<file path="src/rtl/logic_serial_sequencer.sv">
// Bit-serial bitwise logic engine: one 1-bit logic slice is reused once per clock,
// LSB first, to build a WIDTH-bit AND/OR/XOR/NOT-A result behind valid/ready channels.
module logic_serial_sequencer #(
    parameter int WIDTH = 32
) (
    input  logic             clk,
    input  logic             rst_n,
    input  logic             start_valid,
    output logic             start_ready,
    input  logic [WIDTH-1:0] op_a,
    input  logic [WIDTH-1:0] op_b,
    input  logic [1:0]       sel,
    input  logic             abort,
    output logic             res_valid,
    input  logic             res_ready,
    output logic [WIDTH-1:0] result,
    output logic             zero,
    output logic             busy
);

    localparam int CNT_W = $clog2(WIDTH);
    localparam logic [CNT_W-1:0] LAST_BIT = CNT_W'(WIDTH - 1);

    typedef enum logic [1:0] {
        IDLE = 2'b00,
        RUN  = 2'b01,
        DONE = 2'b10
    } state_t;

    // Combinational 1-bit slice: 00=AND, 01=OR, 10=XOR, 11=NOT Ai.
    function automatic logic logic_unit(input logic ai, input logic bi, input logic [1:0] op);
        logic ei;
        case (op)
            2'b00:   ei = ai & bi;
            2'b01:   ei = ai | bi;
            2'b10:   ei = ai ^ bi;
            2'b11:   ei = ~ai;
            default: ei = 1'b0;
        endcase
        return ei;
    endfunction

    state_t             state_r;
    state_t             state_s;
    logic [WIDTH-1:0]   sa_r;
    logic [WIDTH-1:0]   sb_r;
    logic [1:0]         sel_r;
    logic [CNT_W-1:0]   cnt_r;
    logic [WIDTH-1:0]   result_r;
    logic               zero_r;
    logic               start_ready_r;
    logic               res_valid_r;
    logic               busy_r;
    logic               accept_s;
    logic               ei_s;
    logic [WIDTH-1:0]   result_shift_s;

    assign ei_s           = logic_unit(sa_r[0], sb_r[0], sel_r);
    assign result_shift_s = {ei_s, result_r[WIDTH-1:1]};

    // Next-state decode; abort takes priority over the last RUN bit.
    always_comb begin
        state_s  = state_r;
        accept_s = 1'b0;
        case (state_r)
            IDLE: begin
                if (start_valid && start_ready_r) begin
                    state_s  = RUN;
                    accept_s = 1'b1;
                end else begin
                    state_s = IDLE;
                end
            end
            RUN: begin
                if (abort) begin
                    state_s = IDLE;
                end else if (cnt_r == LAST_BIT) begin
                    state_s = DONE;
                end else begin
                    state_s = RUN;
                end
            end
            DONE: begin
                if (res_ready) begin
                    state_s = IDLE;
                end else begin
                    state_s = DONE;
                end
            end
            default: begin
                state_s = IDLE;
            end
        endcase
    end

    // State register and handshake flags, all decoded from the next state.
    always_ff @(posedge clk or negedge rst_n) begin
        if (!rst_n) begin
            state_r       <= IDLE;
            start_ready_r <= 1'b1;
            res_valid_r   <= 1'b0;
            busy_r        <= 1'b0;
        end else begin
            state_r       <= state_s;
            start_ready_r <= (state_s == IDLE);
            res_valid_r   <= (state_s == DONE);
            busy_r        <= (state_s != IDLE);
        end
    end

    // Operand shifters, bit counter and result assembly.
    always_ff @(posedge clk or negedge rst_n) begin
        if (!rst_n) begin
            sa_r     <= {WIDTH{1'b0}};
            sb_r     <= {WIDTH{1'b0}};
            sel_r    <= 2'b00;
            cnt_r    <= {CNT_W{1'b0}};
            result_r <= {WIDTH{1'b0}};
            zero_r   <= 1'b0;
        end else begin
            case (state_r)
                IDLE: begin
                    if (accept_s) begin
                        sa_r     <= op_a;
                        sb_r     <= op_b;
                        sel_r    <= sel;
                        cnt_r    <= {CNT_W{1'b0}};
                        result_r <= {WIDTH{1'b0}};
                        zero_r   <= 1'b0;
                    end
                end
                RUN: begin
                    if (abort) begin
                        cnt_r    <= {CNT_W{1'b0}};
                        result_r <= {WIDTH{1'b0}};
                        zero_r   <= 1'b0;
                    end else begin
                        sa_r     <= {1'b0, sa_r[WIDTH-1:1]};
                        sb_r     <= {1'b0, sb_r[WIDTH-1:1]};
                        result_r <= result_shift_s;
                        // Counter parks at the last index so it never exceeds WIDTH-1.
                        if (cnt_r == LAST_BIT) begin
                            zero_r <= ~|result_shift_s;
                        end else begin
                            cnt_r <= cnt_r + CNT_W'(1);
                        end
                    end
                end
                DONE: begin
                    result_r <= result_r;
                end
                default: begin
                    cnt_r <= {CNT_W{1'b0}};
                end
            endcase
        end
    end

    assign start_ready = start_ready_r;
    assign res_valid   = res_valid_r;
    assign busy        = busy_r;
    assign result      = result_r;
    assign zero        = zero_r;

endmodule

</file>
<file path="config.mk">
export PLATFORM = asap7
export DESIGN_NAME = logic_serial_sequencer
export DESIGN_NICKNAME = d
export VERILOG_FILES = /design/src/rtl/logic_serial_sequencer.sv
export SDC_FILE = /design/constraint.sdc
export NUM_CORES = 1
export LEC_CHECK = 0
export BUFFER_PORTS_ARGS = -buffer_cell BUFx2_ASAP7_75t_R
export CAP_MARGIN = 10
export CORE_MARGIN = 0.75
export CORE_UTILIZATION = 57
export CORNER = TC
export CTS_CLUSTER_SIZE = 16
export DETAILED_ROUTE_END_ITERATION = 7
export PLACE_DENSITY = 0.83
export REMOVE_ABC_BUFFERS = 1
export SYNTH_ARGS = -nofsm -noshare
export SYNTH_HDL_FRONTEND = slang
export SYNTH_SLANG_ARGS = --single-unit
</file>
<file path="constraint.sdc">
# times in ps, capacitances in fF
create_clock -name clk -period 336 [get_ports clk]
set_input_delay 67.2 -clock clk [delete_from_list [all_inputs] [get_ports clk]]
set_output_delay 67.2 -clock clk [all_outputs]
set_load 3 [all_outputs]
</file>
==> flow_metrics.tcl, run 1 <==
set metrics [dict create \
    m4_usage_pct 2.74 \
    timing_max_transition_violations_final 0 \
    clock.fmax_mhz 3390 \
    hold_path.class "in2async" \
    first_pass_iters 4 \
    hold_violations 0 \
    crit_path_cell_trace "INVx4 > AND3x1 > OR2x6 > OA211x2 > AOI21x1" \
    share_of_the_cycle_needed_by_the_critical_path_after_routing_pct 87.8 \
    layout.filler_cells 664 \
    placeableCoreArea_sq_um 131 \
    syn_to_final_growth_pct 19.3 \
    outcome "finished clean" \
    ctsHoldBuffers 0 \
    crit_fanout 62 \
    synth_compound_area_share_pct 27.4 \
    cts_tree "done" \
    power_leakage_nw 58.9 \
    grt_busiest_layer "M2" \
    yosysWarnings 1 \
    switching_share_pct 39.2 \
    wire_per_inst_um 1.80 \
    die_ar_sq_um 171 \
    stdcell_area_sq_um 91.4 \
    max-cap-violations 0 \
    io_pins 107 \
    internal_power_mw 0.853 \
    root_buffer "BUFx4" \
    worst_path_largest_cell_delay_ps 84 \
    synth_adder_area_share_pct 0.171 \
    hold_slack_ps 17.5 \
    antenna_violation_net_count_after_detailed_routing 0 \
    clock-skew-final_ps 4.27 \
    clk_latency_ps 66 \
    placementRows 42 \
    detail_route.wirelength_mm 1.36 \
    final_setup_violations 0 \
    use_m3_pct 20.1 \
    ctsLongestPathBuffers 2 \
    detailedPlacementHpwl_um 960 \
    pwr-share-comb_pct 40.3 \
    routabilityCongestion 0.553 \
    post-cts-setup-buffer-count 0 \
    path_delay_family "simple AND/OR/NAND/NOR gates" \
    cts-htree-levels 3 \
    ir_worst_vdd_mv 5.28 \
    synth_comb_area_leader "compound AO/OA/AOI/OAI gates" \
    grt_start_max_net_pins 68 \
    synthXorXnorAreaFrac_pct 0 \
    grt.m2_usage_pct 23.8 \
    synth_cells 464 \
    detailroute.via_count 5253 \
    drive_above_1_share_pct 30.8 \
    post_synth.cell_area_avg_sq_um 0.165 \
    critical_path_class "reg2reg" \
    die_height_um 13.1 \
    total_switching_power_mw 0.550 \
    die_width_um 13.1 \
    diodes 0 \
    first_global_vias 4998 \
    cpMaxStageDelayCell "DFFASRHQNx1" \
    synth_area_sq_um 76.6 \
    clk_pin_slew_worst_paths_ps 28 \
    detail_route.vias_per_cell 6.98 \
    post_detailed_placement_cell_area_sq_um 89.6 \
    cts_repair_resize_count 0 \
    report.power.total_mw 1.40 \
    unrepaired_setup_endpoints_after_global_routing "no" \
    worst_slew_margin_rel_pct 57.3 \
    power-per-cell-area_mw_per_mm2 15300 \
    globalRouteTotalUtil_pct 10.2 \
    worstPathBufferInverterCount 1 \
    timing.critical_path.from_type "flip-flop" \
    finish.net_count 735 \
    portBuffers 106 \
    final_core_util_pct 69.7 \
    yosys.area_share.simple_pct 11.9 \
    drc_errors 0 \
    final.min_clock_period_ps 295 \
    overflow 0 \
    critPathCaptureType "flip-flop" \
    proportion_of_synthesized_chip_area_in_sequential_cells_pct 53.5 \
    power_frac_seq_pct 44.7 \
    cp_data_required_time_ps 382 \
    cts_made_buffers 9 \
    ys_ff_latch 108 \
    start_util_pct 58.4 \
    clock_sink_count 108 \
    critPathArrivalTime_ps 341 \
    worstMarginPinSlew_ps 137 \
    synth.lib_cells_used.distinct 30 \
    first_iter_violations 142 \
    clock_power_share_pct 14.9 \
    grt_pass1_wl_mm 2.27 \
]
-- through the flow --
step | cells | setup TNS, ps | worst slack [ps]
2_1_floorplan | 537 | -15936 | -251
3_3_place_gp | 737 | 0 | 53.6
3_5_place_dp | 737 | 0 | 46.7
4_1_cts | 753 | 0 | 47.7
5_1_grt | 753 | 0 | 32.7
6_report | 753 | 0 | 41.0
-- synthesized netlist by cell type, drive strengths merged --
library cell | instances | area [sq um]
OR4 | 2 | 0.204
AND2 | 3 | 0.262
INV | 46 | 2.08
AOI22 | 2 | 0.292
OAI22 | 33 | 4.81
BUF | 34 | 3.25
AND3 | 2 | 0.175
OR2 | 2 | 0.262
AND5 | 4 | 0.467
AOI21 | 61 | 7.12
DFFASRHQN | 108 | 40.9
OA21 | 1 | 0.102
OA211 | 63 | 7.35
TIEHI | 1 | 0.0437
NOR2 | 6 | 0.583
NAND2 | 69 | 6.04
OAI21 | 1 | 0.117
AND4 | 7 | 0.714
AO21 | 12 | 1.06
MAJ | 1 | 0.131
AO221 | 1 | 0.146
OR3 | 5 | 0.437
-- worst paths after layout --
check,start,endpoint,slack [ps],cells past startpoint
max,state_r[0]$_DFF_PN0_,sb_r[3]$_DFFE_PN0P_,41,5
min,rst_n,sa_r[23]$_DFFE_PN0P_,17,1
min in group clk,op_b[31],sb_r[31]$_DFFE_PN0P_,19,2
max reg2reg,state_r[0]$_DFF_PN0_,sb_r[3]$_DFFE_PN0P_,41,5
min reg2reg,sb_r[4]$_DFFE_PN0P_,sb_r[4]$_DFFE_PN0P_,56,1
max in group asynchronous,rst_n,result[3]$_DFFE_PN0P_,221,2
-- sequential cells by signal, indices dropped and copies added (netlist names) --
| signal | flops |
|---|---|
| state_r | 1 |
| start_ready | 1 |
| result | 32 |
| sa_r | 32 |
| sb_r | 32 |
| res_valid | 1 |
| busy | 1 |
| sel_r | 2 |
| cnt_r | 5 |
| zero | 1 |
-- area by class of cell --
type                    instances  area (sq um)  share of cell area [%]
clock buffers                  16          1.79                    1.96
inverters                      46          2.08                    2.28
multi-input cells             275          30.3                    33.1
flip-flops and latches        108          40.9                    44.8
well taps                      84          2.45                    2.68
tie cells                     108          4.72                    5.17
repair buffers                116          9.14                    10.0
-- layer usage --
layer | up-vias | wire length [um]
M1 | 1918 | -
M2 | 2913 | 479
M3 | 347 | 676
M4 | 75 | 134
M5 | 0 | 65
M6 | 0 | 0
M7 | - | 0
-- power by group through the flow --
stage / sequential [mW] / clock [mW] / combinational (mW)
after floorplan: 0.622 / 0 / 0.501
after global placement: 0.633 / 0 / 0.555
after detailed placement: 0.638 / 0 / 0.565
after CTS: 0.627 / 0.212 / 0.566
after global routing: 0.634 / 0.223 / 0.595
final: 0.628 / 0.209 / 0.566
-- logic make-up (layout without fill, tap and decap cells) --
kind of cell             count (synthesis)  in the layout
AO/OA/AOI/OAI                          174            174
flip-flops                             108            108
AND/OR/NAND/NOR                        100            100
buffers and inverters                   80            178
adder cells (fa/ha/maj)                  1              1
other                                    1            108
-- cell usage in the layout, fill, tap and decap left out, drive strengths merged --
cell,Yosys,routed
OAI22,33,33
AO21,12,12
AO221,1,1
OAI21,1,1
AND5,4,4
NAND2,69,69
TIEHI,1,108
DFFASRHQN,108,108
AND4,7,7
INV,46,46
OA211,63,63
AOI21,61,61
AND3,2,2
OA21,1,1
BUF,34,132
OR3,5,5
AOI22,2,2
AND2,3,3
MAJ,1,1
OR4,2,2
NOR2,6,6
OR2,2,2
No activity file was read; power rests on OpenSTA's default activity.
==> run 2: changes to the inputs <==
- ABC_AREA: default -> 1
==> run 2 against run 1 <==
Count of clock-buffer cells in the layout down 6. Highest routed layer unchanged. Flip-flop and latch count did not move. Area after synthesis increased by 5.3%. Largest cell class unchanged. Clock skew rose by 0.68 ps. Clock power fell by 3%. Synthesized cell count grew 20%. Worst hold slack worse by 9.7 ps. Die area rose by 4.7%.
==> flow_metrics.tcl, run 2 <==
set metrics [dict create \
    outcome "finished clean" \
    clock-skew-final_ps 4.95 \
    layout.filler_cells 714 \
    synth_area_sq_um 80.7 \
    synth_most_common_cell "NOR2x1" \
    synthDominantCellAreaShare_pct 50.7 \
    synth_cells 556 \
    drive_above_1_share_pct 25.3 \
    antenna_violation_net_count_after_detailed_routing 0 \
    globalRouteTotalUtil_pct 10.2 \
    routabilityCongestion 0.578 \
    ys_dominant_reg_cell "DFFASRHQNx1" \
    placeableCoreArea_sq_um 138 \
    pwr-share-comb_pct 45.5 \
    timing.critical_path.from_type "flip-flop" \
    grt_start_max_net_pins 45 \
    detail_route.wirelength_mm 1.43 \
    first_global_vias 5363 \
    cp_data_required_time_ps 400 \
    ctsLongestPathBuffers 2 \
    synth_area_leader_cell "DFFASRHQNx1" \
    critPathCaptureType "flip-flop" \
    critPathArrivalTime_ps 355 \
    area.sequential_sq_um 40.9 \
    clock_power_share_pct 14.0 \
    die_ar_sq_um 179 \
    grt_pass1_wl_mm 2.38 \
    drc_errors 0 \
    hold_violations 0 \
    clock_sink_count 108 \
    portBuffers 106 \
    clk_pin_slew_worst_paths_ps 32 \
    cts_made_buffers 9 \
    io_pins 107 \
    proportion_of_synthesized_chip_area_in_sequential_cells_pct 50.7 \
    cts_repair_resize_count 0 \
    diodes 0 \
    reg2reg_setup_slack_ps 45 \
    worst_slew_margin_rel_pct 50.9 \
    max-cap-violations 0 \
    hold_path.class "in2async" \
    clk_latency_ps 68 \
    final_setup_violations 0 \
    power_leakage_nw 61.6 \
    clock.fmax_mhz 3430 \
    final.min_clock_period_ps 291 \
    overflow 0 \
    ir_worst_vdd_mv 6.32 \
    stdcell_area_sq_um 95.6 \
    final_core_util_pct 69.3 \
    regToRegStartpoint "res_valid$_DFF_PN0_" \
    synth.lib_cells_used.distinct 27 \
    detail_route.vias_per_cell 6.62 \
    internal_power_mw 0.857 \
    post_detailed_placement_cell_area_sq_um 93.9 \
    post_synth.cell_area_avg_sq_um 0.145 \
    final_cell_count_no_fill 852 \
    worstMarginPinSlew_ps 157 \
    finish.net_count 832 \
    leading_cell_type_in_the_layout_fill_and_taps_excluded "NOR2x1" \
    crit_fanout 17 \
    most_frequent_cells_in_the_layout "136 x NOR2x1, 108 x DFFASRHQNx1, 108 x TIEHIx1" \
    switching_share_pct 40.8 \
    first_pass_iters 4 \
    yosysWarnings 1 \
    timing.rr.end "sa_r[24]$_DFFE_PN0P_" \
    detailedPlace.worstSlack_ps 50.9 \
    total_switching_power_mw 0.591 \
    unrepaired_setup_endpoints_after_global_routing "no" \
    die_height_um 13.4 \
    ctsHoldBuffers 0 \
    detailroute.via_count 5640 \
    wire_per_inst_um 1.68 \
    root_buffer "BUFx4" \
    ys_top_cells_by_area "DFFASRHQNx1 51%, NOR2x1 15%, AO21x1 10%" \
    syn_to_final_growth_pct 18.4 \
    detailedPlacementHpwl_mm 1.06 \
    power-per-cell-area_mw_per_mm2 15200 \
    first_iter_violations 134 \
    power_frac_seq_pct 40.5 \
    post-cts-setup-buffer-count 0 \
    cts_tree "done" \
    die_width_um 13.4 \
    share_of_the_cycle_needed_by_the_critical_path_after_routing_pct 86.7 \
    hold_slack_ps 7.79 \
    placed_cells 836 \
    placementRows 43 \
    multi_input_logic_area_sq_um 33.3 \
    postSynth.asyncResetShare_pct 100 \
    most_used_standard_cells_in_the_synthesized_netlist "136 x NOR2x1, 108 x DFFASRHQNx1, 92 x AO21x1" \
    postLayoutSetupSlackWorst_ps 44.7 \
    critical_path_class "reg2reg" \
    cts-htree-levels 3 \
    timing_max_transition_violations_final 0 \
    worst-r2r-cell-count 7 \
    start_util_pct 58.5 \
    ys_ff_latch 108 \
]
## run 2: changes by cell type after synthesis, moves of 31 or more
cell     delta
AO21x1     +81
AO21x2     +40
AO32x1     +31
AOI21x1    -60
NAND2x1    -45
NOR2x1    +131
OA211x2    -63
OAI22x1    -32
## run 2: worst max path at each step
stage | cells after the start | slack [ps] | end | from
6_report | 7 | 45 | sa_r[24]$_DFFE_PN0P_ | res_valid$_DFF_PN0_
5_1_grt | 7 | 36 | sa_r[26]$_DFFE_PN0P_ | res_valid$_DFF_PN0_
4_1_cts | 7 | 47 | sa_r[24]$_DFFE_PN0P_ | res_valid$_DFF_PN0_
3_5_place_dp | 8 | 51 | sa_r[31]$_DFFE_PN0P_ | abort
3_3_place_gp | 8 | 55 | sa_r[20]$_DFFE_PN0P_ | abort
2_1_floorplan | 6 | -164 | sa_r[0]$_DFFE_PN0P_ | res_valid$_DFF_PN0_
## run 2: metrics by stage
step	power [mW]	TNS (ps)
2_1_floorplan	1.15	-10698
3_3_place_gp	1.24	0
3_5_place_dp	1.25	0
4_1_cts	1.45	0
5_1_grt	1.50	0
6_report	1.45	0
## run 2: final cells by class
| cell class | instances | share of cell area [%] |
|---|---|---|
| clock buffer | 10 | 1.17 |
| clock inverter | 6 | 0.595 |
| inverter | 58 | 2.82 |
| multi-input combinational | 354 | 34.9 |
| sequential | 108 | 42.8 |
| tap | 86 | 2.62 |
| tie | 108 | 4.94 |
| timing repair buffer | 122 | 10.1 |
## run 2: power by group through the flow
stage               sequential [mW]  clock (mW)  combinational, mW
global route                  0.593       0.216              0.691
floorplan                     0.584           0              0.567
CTS                           0.587       0.205              0.659
detailed placement            0.595           0              0.657
global placement              0.594           0              0.644
finish                        0.586       0.203              0.659
## run 2: layer usage
layer	global-route usage (%)	vias to the layer above	routed length, um
M5	4.51	0	76
M7	0	-	0
M3	20.6	335	723
M4	2.51	92	125
M2	22.5	3079	508
M1	-	2134	-
M6	0	0	0
## run 2: cell families (layout without fill, tap and decap cells)
group / Yosys count / count (layout) / share of synthesized area, %
compound gates: 178 / 178 / 21.8
simple gates: 175 / 175 / 19.4
flops: 108 / 108 / 50.7
buf+inv: 93 / 196 / 7.90
other cells: 1 / 108 / 0.0542
xor+xnor: 1 / 1 / 0.199
## run 2: worst max-delay path, stage by stage, from the launching register on
cell	delay, ps
DFFASRHQNx1	90
INVx3	21
NOR2x1	20
INVx3	37
BUFx3	47
NOR2x1	16
AO21x1	25
AO21x2	24
==> run 3: changes to the inputs <==
==> constraint.sdc (replaced) <==
# times in ps, capacitances in fF
create_clock -name clk -period 336 [get_ports clk]
set_input_delay 50.4 -clock clk [delete_from_list [all_inputs] [get_ports clk]]
set_output_delay 50.4 -clock clk [all_outputs]
set_load 3 [all_outputs]
==> run 3 against run 2 <==
Count of clock-buffer cells in the layout is 3 higher. Cell area is 0.66% higher. Clock skew is 0.47 ps lower. Critical path type unchanged. Highest routed layer unchanged.
==> flow_metrics.tcl, run 3 (synthesis results as in run 2) <==
set metrics [dict create \
    outcome "finished clean" \
    post_detailed_placement_cell_area_sq_um 93.6 \
    critical_path_class "reg2reg" \
    final_setup_violations 0 \
    regToRegStartpoint "state_r[0]$_DFF_PN0_" \
    switching_share_pct 39.7 \
    detailroute.via_count 5574 \
    ir_worst_vdd_mv 6.53 \
    worstMarginPinSlew_ps 135 \
    cts-htree-levels 3 \
    clock_sink_count 108 \
    power-per-cell-area_mw_per_mm2 15300 \
    share_of_the_cycle_needed_by_the_critical_path_after_routing_pct 89.4 \
    die_width_um 13.4 \
    critPathMostFrequentCell "INVx3" \
    root_buffer "BUFx4" \
    timing.rr.end "sa_r[14]$_DFFE_PN0P_" \
    reg2reg_setup_slack_ps 36 \
    final_cell_count_no_fill 855 \
    cp_data_required_time_ps 398 \
    die_ar_sq_um 179 \
    routed-wl-m3_um 726 \
    cpMaxStageDelayCell "DFFASRHQNx1" \
    clock_power_share_pct 15.4 \
    grt_pass1_wl_mm 2.38 \
    placeableCoreArea_sq_um 138 \
    placementRows 43 \
    clk_pin_slew_worst_paths_ps 31 \
    timing_max_transition_violations_final 0 \
    placed_cells 834 \
    detail_route.wirelength_mm 1.44 \
    detail_route.vias_per_cell 6.52 \
    globalRouteTotalUtil_pct 10.2 \
    io_pins 107 \
    finish.net_count 835 \
    grt_start_max_net_pins 52 \
    clk_latency_ps 67 \
    ctsLongestPathBuffers 2 \
    pwr-share-comb_pct 44.7 \
    critPathCaptureType "flip-flop" \
    detailedPlacementHpwl_mm 1.04 \
    power_frac_seq_pct 40.0 \
    timing.critical_path.from_type "flip-flop" \
    drc_errors 0 \
    max-cap-violations 0 \
    worst_path_largest_cell_delay_ps 80 \
    cts_repair_resize_count 0 \
    diodes 0 \
    first_iter_violations 200 \
    antenna_violation_net_count_after_detailed_routing 0 \
    worst-r2r-cell-count 7 \
    crit_fanout 27 \
    startpoint "state_r[0]$_DFF_PN0_" \
    start_util_pct 58.5 \
    worstPathBufferInverterCount 3 \
    cts_made_buffers 9 \
    m4RoutedLength_um 131 \
    cts_tree "done" \
    unrepaired_setup_endpoints_after_global_routing "no" \
    hold_violations 0 \
    overflow 0 \
    routabilityCongestion 0.551 \
    clock-skew-final_ps 4.49 \
    critPathArrivalTime_ps 363 \
    hold_path.class "in2async" \
    internal_power_mw 0.885 \
    m2_wire_length_um 507 \
    stdcell_area_sq_um 96.2 \
    leading_cell_type_in_the_layout_fill_and_taps_excluded "NOR2x1" \
    most_frequent_cells_in_the_layout "136 x NOR2x1, 110 x BUFx2, 108 x DFFASRHQNx1, 108 x TIEHIx1, 92 x AO21x1" \
    power_leakage_nw 62.1 \
    final.min_clock_period_ps 300 \
    worst_slew_margin_rel_pct 57.8 \
    wire_per_inst_um 1.69 \
    portBuffers 106 \
    syn_to_final_growth_pct 19.2 \
    crit_path_cell_trace "INVx3 > AND3x2 > INVx3 > NAND2x2 > BUFx6f > NOR2x1 > AO21x2" \
    die_height_um 13.4 \
    hold_slack_ps 9.33 \
    clock.fmax_mhz 3330 \
    drive_above_1_share_pct 25.6 \
    first_global_vias 5435 \
    path_delay_family "simple AND/OR/NAND/NOR gates" \
    setup_tns_ps 0 \
    total_switching_power_mw 0.583 \
    post-cts-setup-buffer-count 0 \
    first_pass_iters 4 \
]
## run 3: cell type report
type,count,area [sq um]
multi-input cells,354,33.3
inverters,58,2.70
tie cells,108,4.72
well taps,86,2.51
fillers,750,41.7
flip-flops and latches,108,40.9
repair buffers,125,9.80
clock buffers,13,1.71
clock inverters,3,0.481
## run 3: repair_timing
action                                  4_1_cts  5_1_grt
hold endpoints to repair                     40        1
endpoints found under the setup margin        0        0
hold buffers                                  4        1
## run 3: power by group through the flow
| stage | registers (mW) | clock network [mW] | logic, mW |
|---|---|---|---|
| after floorplan | 0.584 | 0 | 0.567 |
| after global placement | 0.594 | 0 | 0.639 |
| after detailed placement | 0.595 | 0 | 0.654 |
| after CTS | 0.587 | 0.228 | 0.656 |
| after global routing | 0.594 | 0.239 | 0.689 |
| final | 0.587 | 0.226 | 0.656 |
## run 3: routing by layer
| metal | part of all wire, % | track usage, % |
|---|---|---|
| M2 | 35 | 22.4 |
| M3 | 50 | 20.6 |
| M4 | 9.1 | 2.55 |
| M5 | 5.3 | 4.44 |
| M6 | 0 | 0 |
| M7 | 0 | 0 |
## run 3: metrics by stage
| step | setup WS [ps] | total power [mW] | utilization, % |
|---|---|---|---|
| global placement | 54.7 | 1.23 | 67.9 |
| finish | 35.7 | 1.47 | 69.7 |
| CTS | 42.4 | 1.47 | 69.7 |
| detailed placement | 46.3 | 1.25 | 67.9 |
| global route | 27.4 | 1.52 | 69.7 |
| floorplan | -164 | 1.15 | - |
## run 3: worst max path at each step
stage	slack, ps	endpoint	depth (start not counted)
after floorplan	-164	sa_r[0]$_DFFE_PN0P_	6
after global placement	55	sb_r[24]$_DFFE_PN0P_	7
after detailed placement	46	sb_r[25]$_DFFE_PN0P_	7
after CTS	42	sb_r[26]$_DFFE_PN0P_	7
after global routing	27	sa_r[16]$_DFFE_PN0P_	7
final	36	sa_r[14]$_DFFE_PN0P_	7
